**src/rtl/seg_scan_bcd_if.sv**
```systemverilog
// Value-transfer handshake between a CPU output register and the 7-segment scan driver.
// The master presents a value with its format flags; the slave accepts it while idle.
interface seg_scan_bcd_if #(
   parameter int DATA_W = 8
);
   logic              in_valid;
   logic              in_ready;
   logic [DATA_W-1:0] in_data;
   logic              in_signed;
   logic              blank_lz;

   modport master (output in_valid, in_data, in_signed, blank_lz, input in_ready);
   modport slave  (input in_valid, in_data, in_signed, blank_lz, output in_ready);
endinterface

```
**src/rtl/seg_scan_bcd.sv**
```systemverilog
// Multiplexed 7-segment driver: sequential double-dabble BCD conversion (signed or
// unsigned) with leading-zero blanking, overflow dashes and a free-running digit scan.
module seg_scan_bcd #(
   parameter int DIGITS   = 4,
   parameter int DATA_W   = 8,
   parameter int SCAN_DIV = 100000
) (
   input  logic              clk,
   input  logic              rst_n,
   seg_scan_bcd_if.slave     in_if,
   output logic [DIGITS-1:0] ena,
   output logic [7:0]        light,
   output logic              ovf
);
   localparam int BW    = 4 * DIGITS;
   localparam int BIT_W = $clog2(DATA_W);
   localparam int CNT_W = (SCAN_DIV > 1) ? $clog2(SCAN_DIV) : 1;
   localparam int IDX_W = $clog2(DIGITS);
   localparam logic [3:0] CODE_DASH  = 4'd10;
   localparam logic [3:0] CODE_BLANK = 4'd15;

   typedef enum logic [1:0] {IDLE, ABS, CONV, DONE} state_t;

   state_t                   state, state_nxt;
   logic [DATA_W-1:0]        data_q, mag_q;
   logic                     signed_q, blank_q, neg_q, ovf_int;
   logic [BW-1:0]            bcd_q, bcd_adj;
   logic [BIT_W-1:0]         bit_cnt;
   logic [DIGITS-1:0][3:0]   digit_q, digit_nxt;
   logic                     disp_ovf;
   logic [CNT_W-1:0]         cnt;
   logic [IDX_W-1:0]         idx;
   int                       m;

   function automatic logic [7:0] glyph(input logic [3:0] code);
      case (code)
         4'd0:    glyph = 8'hFC;
         4'd1:    glyph = 8'h60;
         4'd2:    glyph = 8'hDA;
         4'd3:    glyph = 8'hF2;
         4'd4:    glyph = 8'h66;
         4'd5:    glyph = 8'hB6;
         4'd6:    glyph = 8'hBE;
         4'd7:    glyph = 8'hE0;
         4'd8:    glyph = 8'hFE;
         4'd9:    glyph = 8'hE6;
         4'd10:   glyph = 8'h02;
         default: glyph = 8'h00;
      endcase
   endfunction

   always_ff @(posedge clk or negedge rst_n) begin
      if (!rst_n) state <= IDLE;
      else        state <= state_nxt;
   end

   always_comb begin
      state_nxt       = state;
      in_if.in_ready  = 1'b0;
      case (state)
         IDLE: begin
            in_if.in_ready = 1'b1;
            if (in_if.in_valid) state_nxt = ABS;
         end
         ABS:  state_nxt = CONV;
         CONV: if (bit_cnt == BIT_W'(DATA_W - 1)) state_nxt = DONE;
         DONE: state_nxt = IDLE;
         default: state_nxt = IDLE;
      endcase
   end

   // Double-dabble correction step applied before every shift.
   always_comb begin
      bcd_adj = bcd_q;
      for (int k = 0; k < DIGITS; k++) begin
         if (bcd_q[4*k +: 4] >= 4'd5) bcd_adj[4*k +: 4] = bcd_q[4*k +: 4] + 4'd3;
      end
   end

   // Display codes for the finished conversion; m is the highest nonzero nibble.
   always_comb begin
      m         = 0;
      digit_nxt = '0;
      for (int k = 0; k < DIGITS; k++) begin
         if (bcd_q[4*k +: 4] != 4'd0) m = k;
      end
      disp_ovf = ovf_int || (neg_q && (bcd_q[BW-1 -: 4] != 4'd0));
      for (int k = 0; k < DIGITS; k++) begin
         digit_nxt[k] = bcd_q[4*k +: 4];
         if (disp_ovf) begin
            digit_nxt[k] = CODE_DASH;
         end else if (blank_q) begin
            if (neg_q && (k == m + 1)) digit_nxt[k] = CODE_DASH;
            else if (k > m)            digit_nxt[k] = CODE_BLANK;
         end else if (neg_q && (k == DIGITS - 1)) begin
            digit_nxt[k] = CODE_DASH;
         end
      end
   end

   always_ff @(posedge clk or negedge rst_n) begin
      if (!rst_n) begin
         data_q   <= '0;
         signed_q <= 1'b0;
         blank_q  <= 1'b0;
         neg_q    <= 1'b0;
         mag_q    <= '0;
         bcd_q    <= '0;
         ovf_int  <= 1'b0;
         bit_cnt  <= '0;
         digit_q  <= '0;
         ovf      <= 1'b0;
      end else begin
         case (state)
            IDLE: if (in_if.in_valid) begin
               data_q   <= in_if.in_data;
               signed_q <= in_if.in_signed;
               blank_q  <= in_if.blank_lz;
            end
            ABS: begin
               neg_q   <= signed_q && data_q[DATA_W-1];
               mag_q   <= (signed_q && data_q[DATA_W-1]) ? -data_q : data_q;
               bcd_q   <= '0;
               ovf_int <= 1'b0;
               bit_cnt <= '0;
            end
            CONV: begin
               bcd_q   <= {bcd_adj[BW-2:0], mag_q[DATA_W-1]};
               mag_q   <= {mag_q[DATA_W-2:0], 1'b0};
               ovf_int <= ovf_int | bcd_adj[BW-1];
               bit_cnt <= bit_cnt + 1'b1;
            end
            DONE: begin
               digit_q <= digit_nxt;
               ovf     <= disp_ovf;
            end
            default: ;
         endcase
      end
   end

   // Scan keeps running regardless of conversions so the display never flickers.
   always_ff @(posedge clk or negedge rst_n) begin
      if (!rst_n) begin
         cnt <= '0;
         idx <= '0;
      end else if (cnt == CNT_W'(SCAN_DIV - 1)) begin
         cnt <= '0;
         idx <= (idx == IDX_W'(DIGITS - 1)) ? '0 : idx + 1'b1;
      end else begin
         cnt <= cnt + 1'b1;
      end
   end

   assign ena   = DIGITS'(1) << idx;
   assign light = glyph(digit_q[idx]);
endmodule
```
**src/flat_wrapper.sv**
```systemverilog
// flat-port wrapper written by rule: the top's interface ports become plain ports
module seg_scan_bcd_flat 
#(
   parameter int DIGITS   = 4,
   parameter int DATA_W   = 8,
   parameter int SCAN_DIV = 100000
)
  (clk, rst_n, ena, light, ovf, in_if_in_valid, in_if_in_data, in_if_in_signed, in_if_blank_lz, in_if_in_ready);
  seg_scan_bcd_if #(.DATA_W(DATA_W)) in_if_i ();
  input  logic clk;
  input  logic rst_n;
  output logic [DIGITS-1:0] ena;
  output logic [7:0] light;
  output logic ovf;
  input wire logic [$bits(in_if_i.in_valid)-1:0] in_if_in_valid;
  input wire logic [$bits(in_if_i.in_data)-1:0] in_if_in_data;
  input wire logic [$bits(in_if_i.in_signed)-1:0] in_if_in_signed;
  input wire logic [$bits(in_if_i.blank_lz)-1:0] in_if_blank_lz;
  output wire logic [$bits(in_if_i.in_ready)-1:0] in_if_in_ready;
  assign in_if_i.in_valid = in_if_in_valid;
  assign in_if_i.in_data = in_if_in_data;
  assign in_if_i.in_signed = in_if_in_signed;
  assign in_if_i.blank_lz = in_if_blank_lz;
  assign in_if_in_ready = in_if_i.in_ready;
  seg_scan_bcd #(.DIGITS(DIGITS), .DATA_W(DATA_W), .SCAN_DIV(SCAN_DIV)) u_core (.clk(clk), .rst_n(rst_n), .in_if(in_if_i), .ena(ena), .light(light), .ovf(ovf));
endmodule
```
**config.mk**
```make
export PLATFORM = asap7
export DESIGN_NAME = seg_scan_bcd_flat
export DESIGN_NICKNAME = d
export VERILOG_FILES = /design/src/rtl/seg_scan_bcd_if.sv /design/src/rtl/seg_scan_bcd.sv /design/src/flat_wrapper.sv
export SDC_FILE = /design/constraint.sdc
export NUM_CORES = 1
export LEC_CHECK = 0
export ABC_AREA = 1
export BUFFER_PORTS_ARGS = -buffer_cell BUFx3_ASAP7_75t_R
export CAP_MARGIN = 20
export CORE_MARGIN = 0.5
export CORE_UTILIZATION = 54
export CORNER = BC
export CTS_BUF_LIST = BUFx4_ASAP7_75t_R BUFx8_ASAP7_75t_R
export DETAILED_ROUTE_END_ITERATION = 6
export PLACE_DENSITY_LB_ADDON = 0.1
export SYNTH_ARGS = -nofsm -noshare
export SYNTH_HDL_FRONTEND = slang
export SYNTH_SLANG_ARGS = --single-unit
```
**constraint.sdc**
```tcl
# times in ps, capacitances in fF
create_clock -name clk -period 500 [get_ports clk]
set_input_delay 75 -clock clk [delete_from_list [all_inputs] [get_ports clk]]
set_output_delay 75 -clock clk [all_outputs]
set_load 10 [all_outputs]
```
==> results of run 1 <==
synth_stat cells (all sizes together), types with 3 or more instances:
master	number	area, um2
OAI22	6	0.8748
OA21	6	0.6124
AOI22	8	1.166
NOR2	67	6.561
AO22	9	1.181
AND3	9	0.7873
NOR3	3	0.4811
XNOR2	4	0.6561
AO32	8	0.9331
AO21	33	2.887
OAI21	31	3.616
AND2	14	1.283
DFFASRHQN	77	29.19
INV	75	3.630
XOR2	18	2.887
BUF	12	1.196
NAND3	6	0.9623
AOI21	21	2.449
NAND2	48	4.666
worst paths after layout:
| check | start | end |
|---|---|---|
| hold / removal | rst_n | u_core.digit_q[9] |
| hold reg to reg | u_core.cnt[0] | u_core.cnt[0] |
| min in group clk | in_if_in_data[1] | u_core.data_q[1] |
| max in group asynchronous | rst_n | u_core.cnt[1] |
| setup / recovery | u_core.idx[0] | light[7] |
| setup reg to reg | u_core.state[0] | u_core.bit_cnt[1] |
critical path, cell delays in order, from the launching register on:
cell         delay, ps
DFFASRHQNx1         93
INVx11              15
NOR2x1              11
OAI21x1             11
NAND2x2             23
INVx2               15
NAND2x1             17
XNOR2x1             19
BUFx3               23
power by group:
group | leakage [nW] | internal (W) | switching (W)
Combinational | 26.1 | 0.000251 | 0.000413
Sequential | 8.38 | 0.000297 | 0.0000780
Clock | 1.23 | 0.0000688 | 0.0000798
Total | 35.8 | 0.000616 | 0.000570
metal layers:
layer	routed length [um]	part of all wire (%)
M2	411	40
M7	0	0
M6	0	0
M5	13	1.3
M4	68	6.6
M3	532	52
cells by family after synthesis:
logic type	count (synthesis)	synth area share, %
simple gates	153	22.92
compound gates	123	20.72
buf+inv	87	7.225
flops	77	43.70
xor+xnor	22	5.305
other cells	2	0.1310
stage by stage:
stage / utilization (%) / setup WS [ps] / instances
2_1_floorplan: - / 235.9 / 540
3_3_place_gp: 59.98 / 202.4 / 635
3_5_place_dp: 60.24 / 198.5 / 636
4_1_cts: 61.57 / 146.7 / 652
5_1_grt: 61.57 / 134.3 / 652
6_report: 61.57 / 146.1 / 652
cell type report:
type / count / area [um2]
fillers: 656 / 47.09
multi-input cells: 298 / 32.69
flip-flops and latches: 77 / 29.19
inverters: 75 / 3.630
tie cells: 78 / 3.412
repair buffers: 26 / 2.508
well taps: 82 / 2.391
clock buffers: 12 / 1.371
clock inverters: 4 / 0.2624
flip-flops by register name, indices dropped and copies added, names as in the netlist:
name and count:
u_core.bcd_q 16, u_core.bit_cnt 3, u_core.blank_q 1, u_core.cnt 17
u_core.data_q 8, u_core.digit_q 16, u_core.idx 2, u_core.mag_q 8
u_core.neg_q 1, u_core.ovf 1, u_core.ovf_int 1, u_core.signed_q 1
u_core.state 2
==> flow_metrics.env, run 1 <==
export IMPL_drt_wl_total_um=1026
export IMPL_areaGrowthSynthToFinish_pct=12.97
export IMPL_core_um2=122.5
export IMPL_yosys_cell_types_count=38
export IMPL_clock_path_buffers=2
export IMPL_cts_inserted_buffers=9
export IMPL_drc=0
export IMPL_busiest_layer="M2"
export IMPL_grt_pass1_vias=3884
export IMPL_hold_path_class="in -> async"
export IMPL_layout_drive_gt1_share_pct=20.35
export IMPL_antennaDiodeCount=0
export IMPL_num_rows=41
export IMPL_slew_viol_final=0
export IMPL_ant_nets=0
export IMPL_reg2reg_slack_ps=253
export IMPL_cts_root_buf="BUFx4"
export IMPL_avgSynthCellArea_um2=0.1439
export IMPL_start_kind="register"
export IMPL_ir_drop_v=0.01053
export IMPL_cts_tree="built"
export IMPL_drt_initial_drc_count=61
export IMPL_fin_crit_sh_pct=70.78
export IMPL_rsz0062_at_grt="no"
export IMPL_die_h_um=12.12
export IMPL_skew_ps=3.257
export IMPL_firstDrtPassIters=3
export IMPL_r2r_cells=6
export IMPL_cts_max_level=3
export IMPL_crit_type="reg -> out"
export IMPL_cts_resized_gates=0
export IMPL_wl_per_cell_um=1.574
export IMPL_path_clk_slew_ps=17
export IMPL_max_slew_margin_rel_pct=60.94
export IMPL_syn_instance_count=464
export IMPL_port_buffers=25
export IMPL_grt_usage_pct=9.085
export IMPL_fin_crit_ps=353.9
export IMPL_design_area_um2=75.45
export IMPL_die_area_um2=146.9
export IMPL_synth_seq_cells=77
export IMPL_layout_nets=578
export IMPL_endpoint_kind="primary output"
export IMPL_fin_setup_tns_ps=0
export IMPL_ios=27
export IMPL_clk_latency_ps=48
export IMPL_syn_area_um2=66.79
export IMPL_placed_cell_area_um2=73.82
export IMPL_finalHoldViolations=0
export IMPL_fmax_mhz=2826
export IMPL_initial_core_util_pct=54.50
export IMPL_setup_viol=0
export IMPL_grt_m2_usage_pct=21.60
export IMPL_grt_start_max_net_pins=52
export IMPL_yosysSeqAreaShare_pct=43.70
export IMPL_hold_slack_ps=31.02
export IMPL_place_hpwl_um=781.2
export IMPL_grtUsagem3_pct=18.47
export IMPL_ys_warnings_count=1
export IMPL_worstPathArrival_ps=279
export IMPL_fp_dieW_um=12.12
export IMPL_routed_via_density=6.259
export IMPL_crit_fanout=10
export IMPL_cts_setup_buffers=0
export IMPL_finalPower_w=0.001187
export IMPL_final_cell_mix="77 x DFFASRHQNx1, 77 x TIEHIx1, 65 x INVx1"
export IMPL_cts_sinks=77
export IMPL_required_ps=425
export IMPL_outcome="finished, final reports clean"
export IMPL_p_leak_nw=35.75
export IMPL_maxCapViolations=0
export IMPL_grt_overflow_total=0
export IMPL_worst_slew_pin_slew_ps=125.0
export IMPL_use_m4_pct=2.557
export IMPL_vias=4081
export IMPL_powerDensity_mw_per_mm2=15730
export IMPL_gp_congestion=0.5349
export IMPL_yosys_most_used_dff="DFFASRHQNx1"
export IMPL_cts_hold_buf=0
export IMPL_async_flop_share_pct=100.0
export IMPL_grt_pass1_wl_um=1747
(Power assumes the default switching activity.)
==> run 2: changes to the inputs <==
Clock period 500 ps to 300 ps, I/O delays scaled along.
==> flow_metrics.env, run 2 (synthesis results as in run 1) <==
export IMPL_hp_start="in_if_in_data[3]"
export IMPL_num_rows=41
export IMPL_start_kind="register"
export IMPL_slew_viol_final=0
export IMPL_clock_path_buffers=2
export IMPL_maxCapViolations=0
export IMPL_placed_cell_area_um2=73.99
export IMPL_drt_wl_total_um=1022
export IMPL_design_area_um2=76.05
export IMPL_core_um2=122.5
export IMPL_r2r_cells=5
export IMPL_port_buffers=25
export IMPL_firstDrtPassIters=3
export IMPL_cts_inserted_buffers=9
export IMPL_timing_rr_start="u_core.bcd_q[13]"
export IMPL_cts_max_level=3
export IMPL_max_slew_margin_rel_pct=60.59
export IMPL_skew_ps=2.800
export IMPL_cts_sinks=77
export IMPL_hold_depth=2
export IMPL_grt_pass1_vias=3966
export IMPL_layout_nets=584
export IMPL_fin_setup_tns_ps=0
export IMPL_p_leak_nw=36.73
export IMPL_worstPathArrival_ps=244
export IMPL_fp_dieW_um=12.12
export IMPL_layout_drive_gt1_share_pct=21.18
export IMPL_drc=0
export IMPL_worst_slew_pin_slew_ps=126.1
export IMPL_grt_pass1_wl_um=1785
export IMPL_ant_nets=0
export IMPL_regArea_um2=29.19
export IMPL_outcome="finished, final reports clean"
export IMPL_grt_start_max_net_pins=52
export IMPL_die_h_um=12.12
export IMPL_die_area_um2=146.9
export IMPL_final_cell_mix="77 x DFFASRHQNx1, 77 x TIEHIx1, 65 x INVx1"
export IMPL_largest_reg_flops=17
export IMPL_multi_input_area_um2=32.69
export IMPL_ir_drop_v=0.01671
export IMPL_clk_latency_ps=47
export IMPL_crit_type="reg -> out"
export IMPL_place_hpwl_um=786.4
export IMPL_endpoint_kind="primary output"
export IMPL_powerDensity_mw_per_mm2=26000
export IMPL_rsz0062_at_grt="no"
export IMPL_wl_per_cell_um=1.553
export IMPL_reg2reg_slack_ps=86
export IMPL_cts_tree="built"
export IMPL_fmax_mhz=3460
export IMPL_ios=27
export IMPL_regMostFlops="u_core.cnt"
export IMPL_hold_path_class="in -> reg"
export IMPL_vias=4143
export IMPL_min_to="u_core.data_q[3]"
export IMPL_fin_crit_sh_pct=96.35
export IMPL_areaGrowthSynthToFinish_pct=13.86
export IMPL_r2r_end="u_core.digit_q[1]"
export IMPL_grt_usage_pct=9.269
export IMPL_crit_fanout=10
export IMPL_grt_overflow_total=0
export IMPL_required_ps=255
export IMPL_fin_crit_ps=289.0
export IMPL_path_clk_slew_ps=17
export IMPL_fillCellCount=660
export IMPL_cts_root_buf="BUFx4"
export IMPL_drt_initial_drc_count=60
export IMPL_initial_core_util_pct=54.50
export IMPL_finalHoldViolations=0
export IMPL_routed_via_density=6.296
export IMPL_antennaDiodeCount=0
export IMPL_largestRegisters="u_core.cnt: 17 flops, u_core.bcd_q: 16 flops, u_core.digit_q: 16 flops"
export IMPL_setup_viol=0
export IMPL_gp_congestion=0.5400
-- run 2: cell count changes in the layout (fill, tap and decap cells not counted) --
cell and delta:
BUFx2 +1, BUFx3 +3, BUFx6f +1, BUFx5 +1
-- run 2: worst max path at each step --
stage	from	to	slack (ps)
final	u_core.idx[0]	light[7]	11
after global routing	u_core.idx[0]	light[7]	1
after CTS	u_core.idx[0]	light[7]	6
after detailed placement	u_core.idx[1]	light[7]	41
after global placement	u_core.idx[1]	light[7]	45
after floorplan	u_core.idx[0]	light[1]	66
-- run 2: repair_timing --
action	CTS	global route
endpoints found under the hold margin	0	3
pin swaps	0	1
setup buffers	3	0
setup endpoints to repair	5	1
hold buffers	0	1
gates resized for setup	0	2
-- run 2: worst max-delay path, stage by stage (launching register included) --
cell and delay (ps):
DFFASRHQNx1 41, BUFx5 26, INVx11 10, NOR2x1 10, OAI21x1 11, NAND2x2 19, INVx2 14, NAND2x1 17
XNOR2x1 19, BUFx3 23
-- run 2: area by class of cell --
class | instances | area share, %
clock buffer | 12 | 1.802
inverter | 75 | 4.774
sequential | 77 | 38.38
clock inverter | 4 | 0.3451
tie | 78 | 4.486
timing repair buffer | 32 | 4.084
multi-input combinational | 298 | 42.98
tap | 82 | 3.144
-- run 2: through the flow --
stage / hold WS [ps] / setup slack (ps) / utilization, % / total power, W / cells
5_1_grt: 4.549 / 1.229 / 62.06 / 0.002057 / 658
3_3_place_gp: 36.72 / 45.25 / 60.12 / 0.001728 / 637
6_report: 7.796 / 10.96 / 62.06 / 0.001977 / 658
4_1_cts: 1.578 / 5.954 / 61.98 / 0.001987 / 657
2_1_floorplan: 28.10 / 65.90 / - / 0.001601 / 540
3_5_place_dp: 37.99 / 41.33 / 60.38 / 0.001742 / 638
-- run 2: report_power, final --
| group | leakage [nW] | internal (W) | switching [W] | total [W] |
|---|---|---|---|---|
| Combinational | 27.1 | 0.000421 | 0.000684 | 0.00111 |
| Sequential | 8.38 | 0.000494 | 0.000130 | 0.000624 |
| Clock | 1.23 | 0.000115 | 0.000133 | 0.000247 |
-- run 2: layer usage --
layer / wire length, um / track usage [%]
M2: 410 / 22.24
M3: 528 / 18.49
M4: 61 / 1.938
M5: 21 / 3.109
M6: 0 / 0
M7: 0 / 0
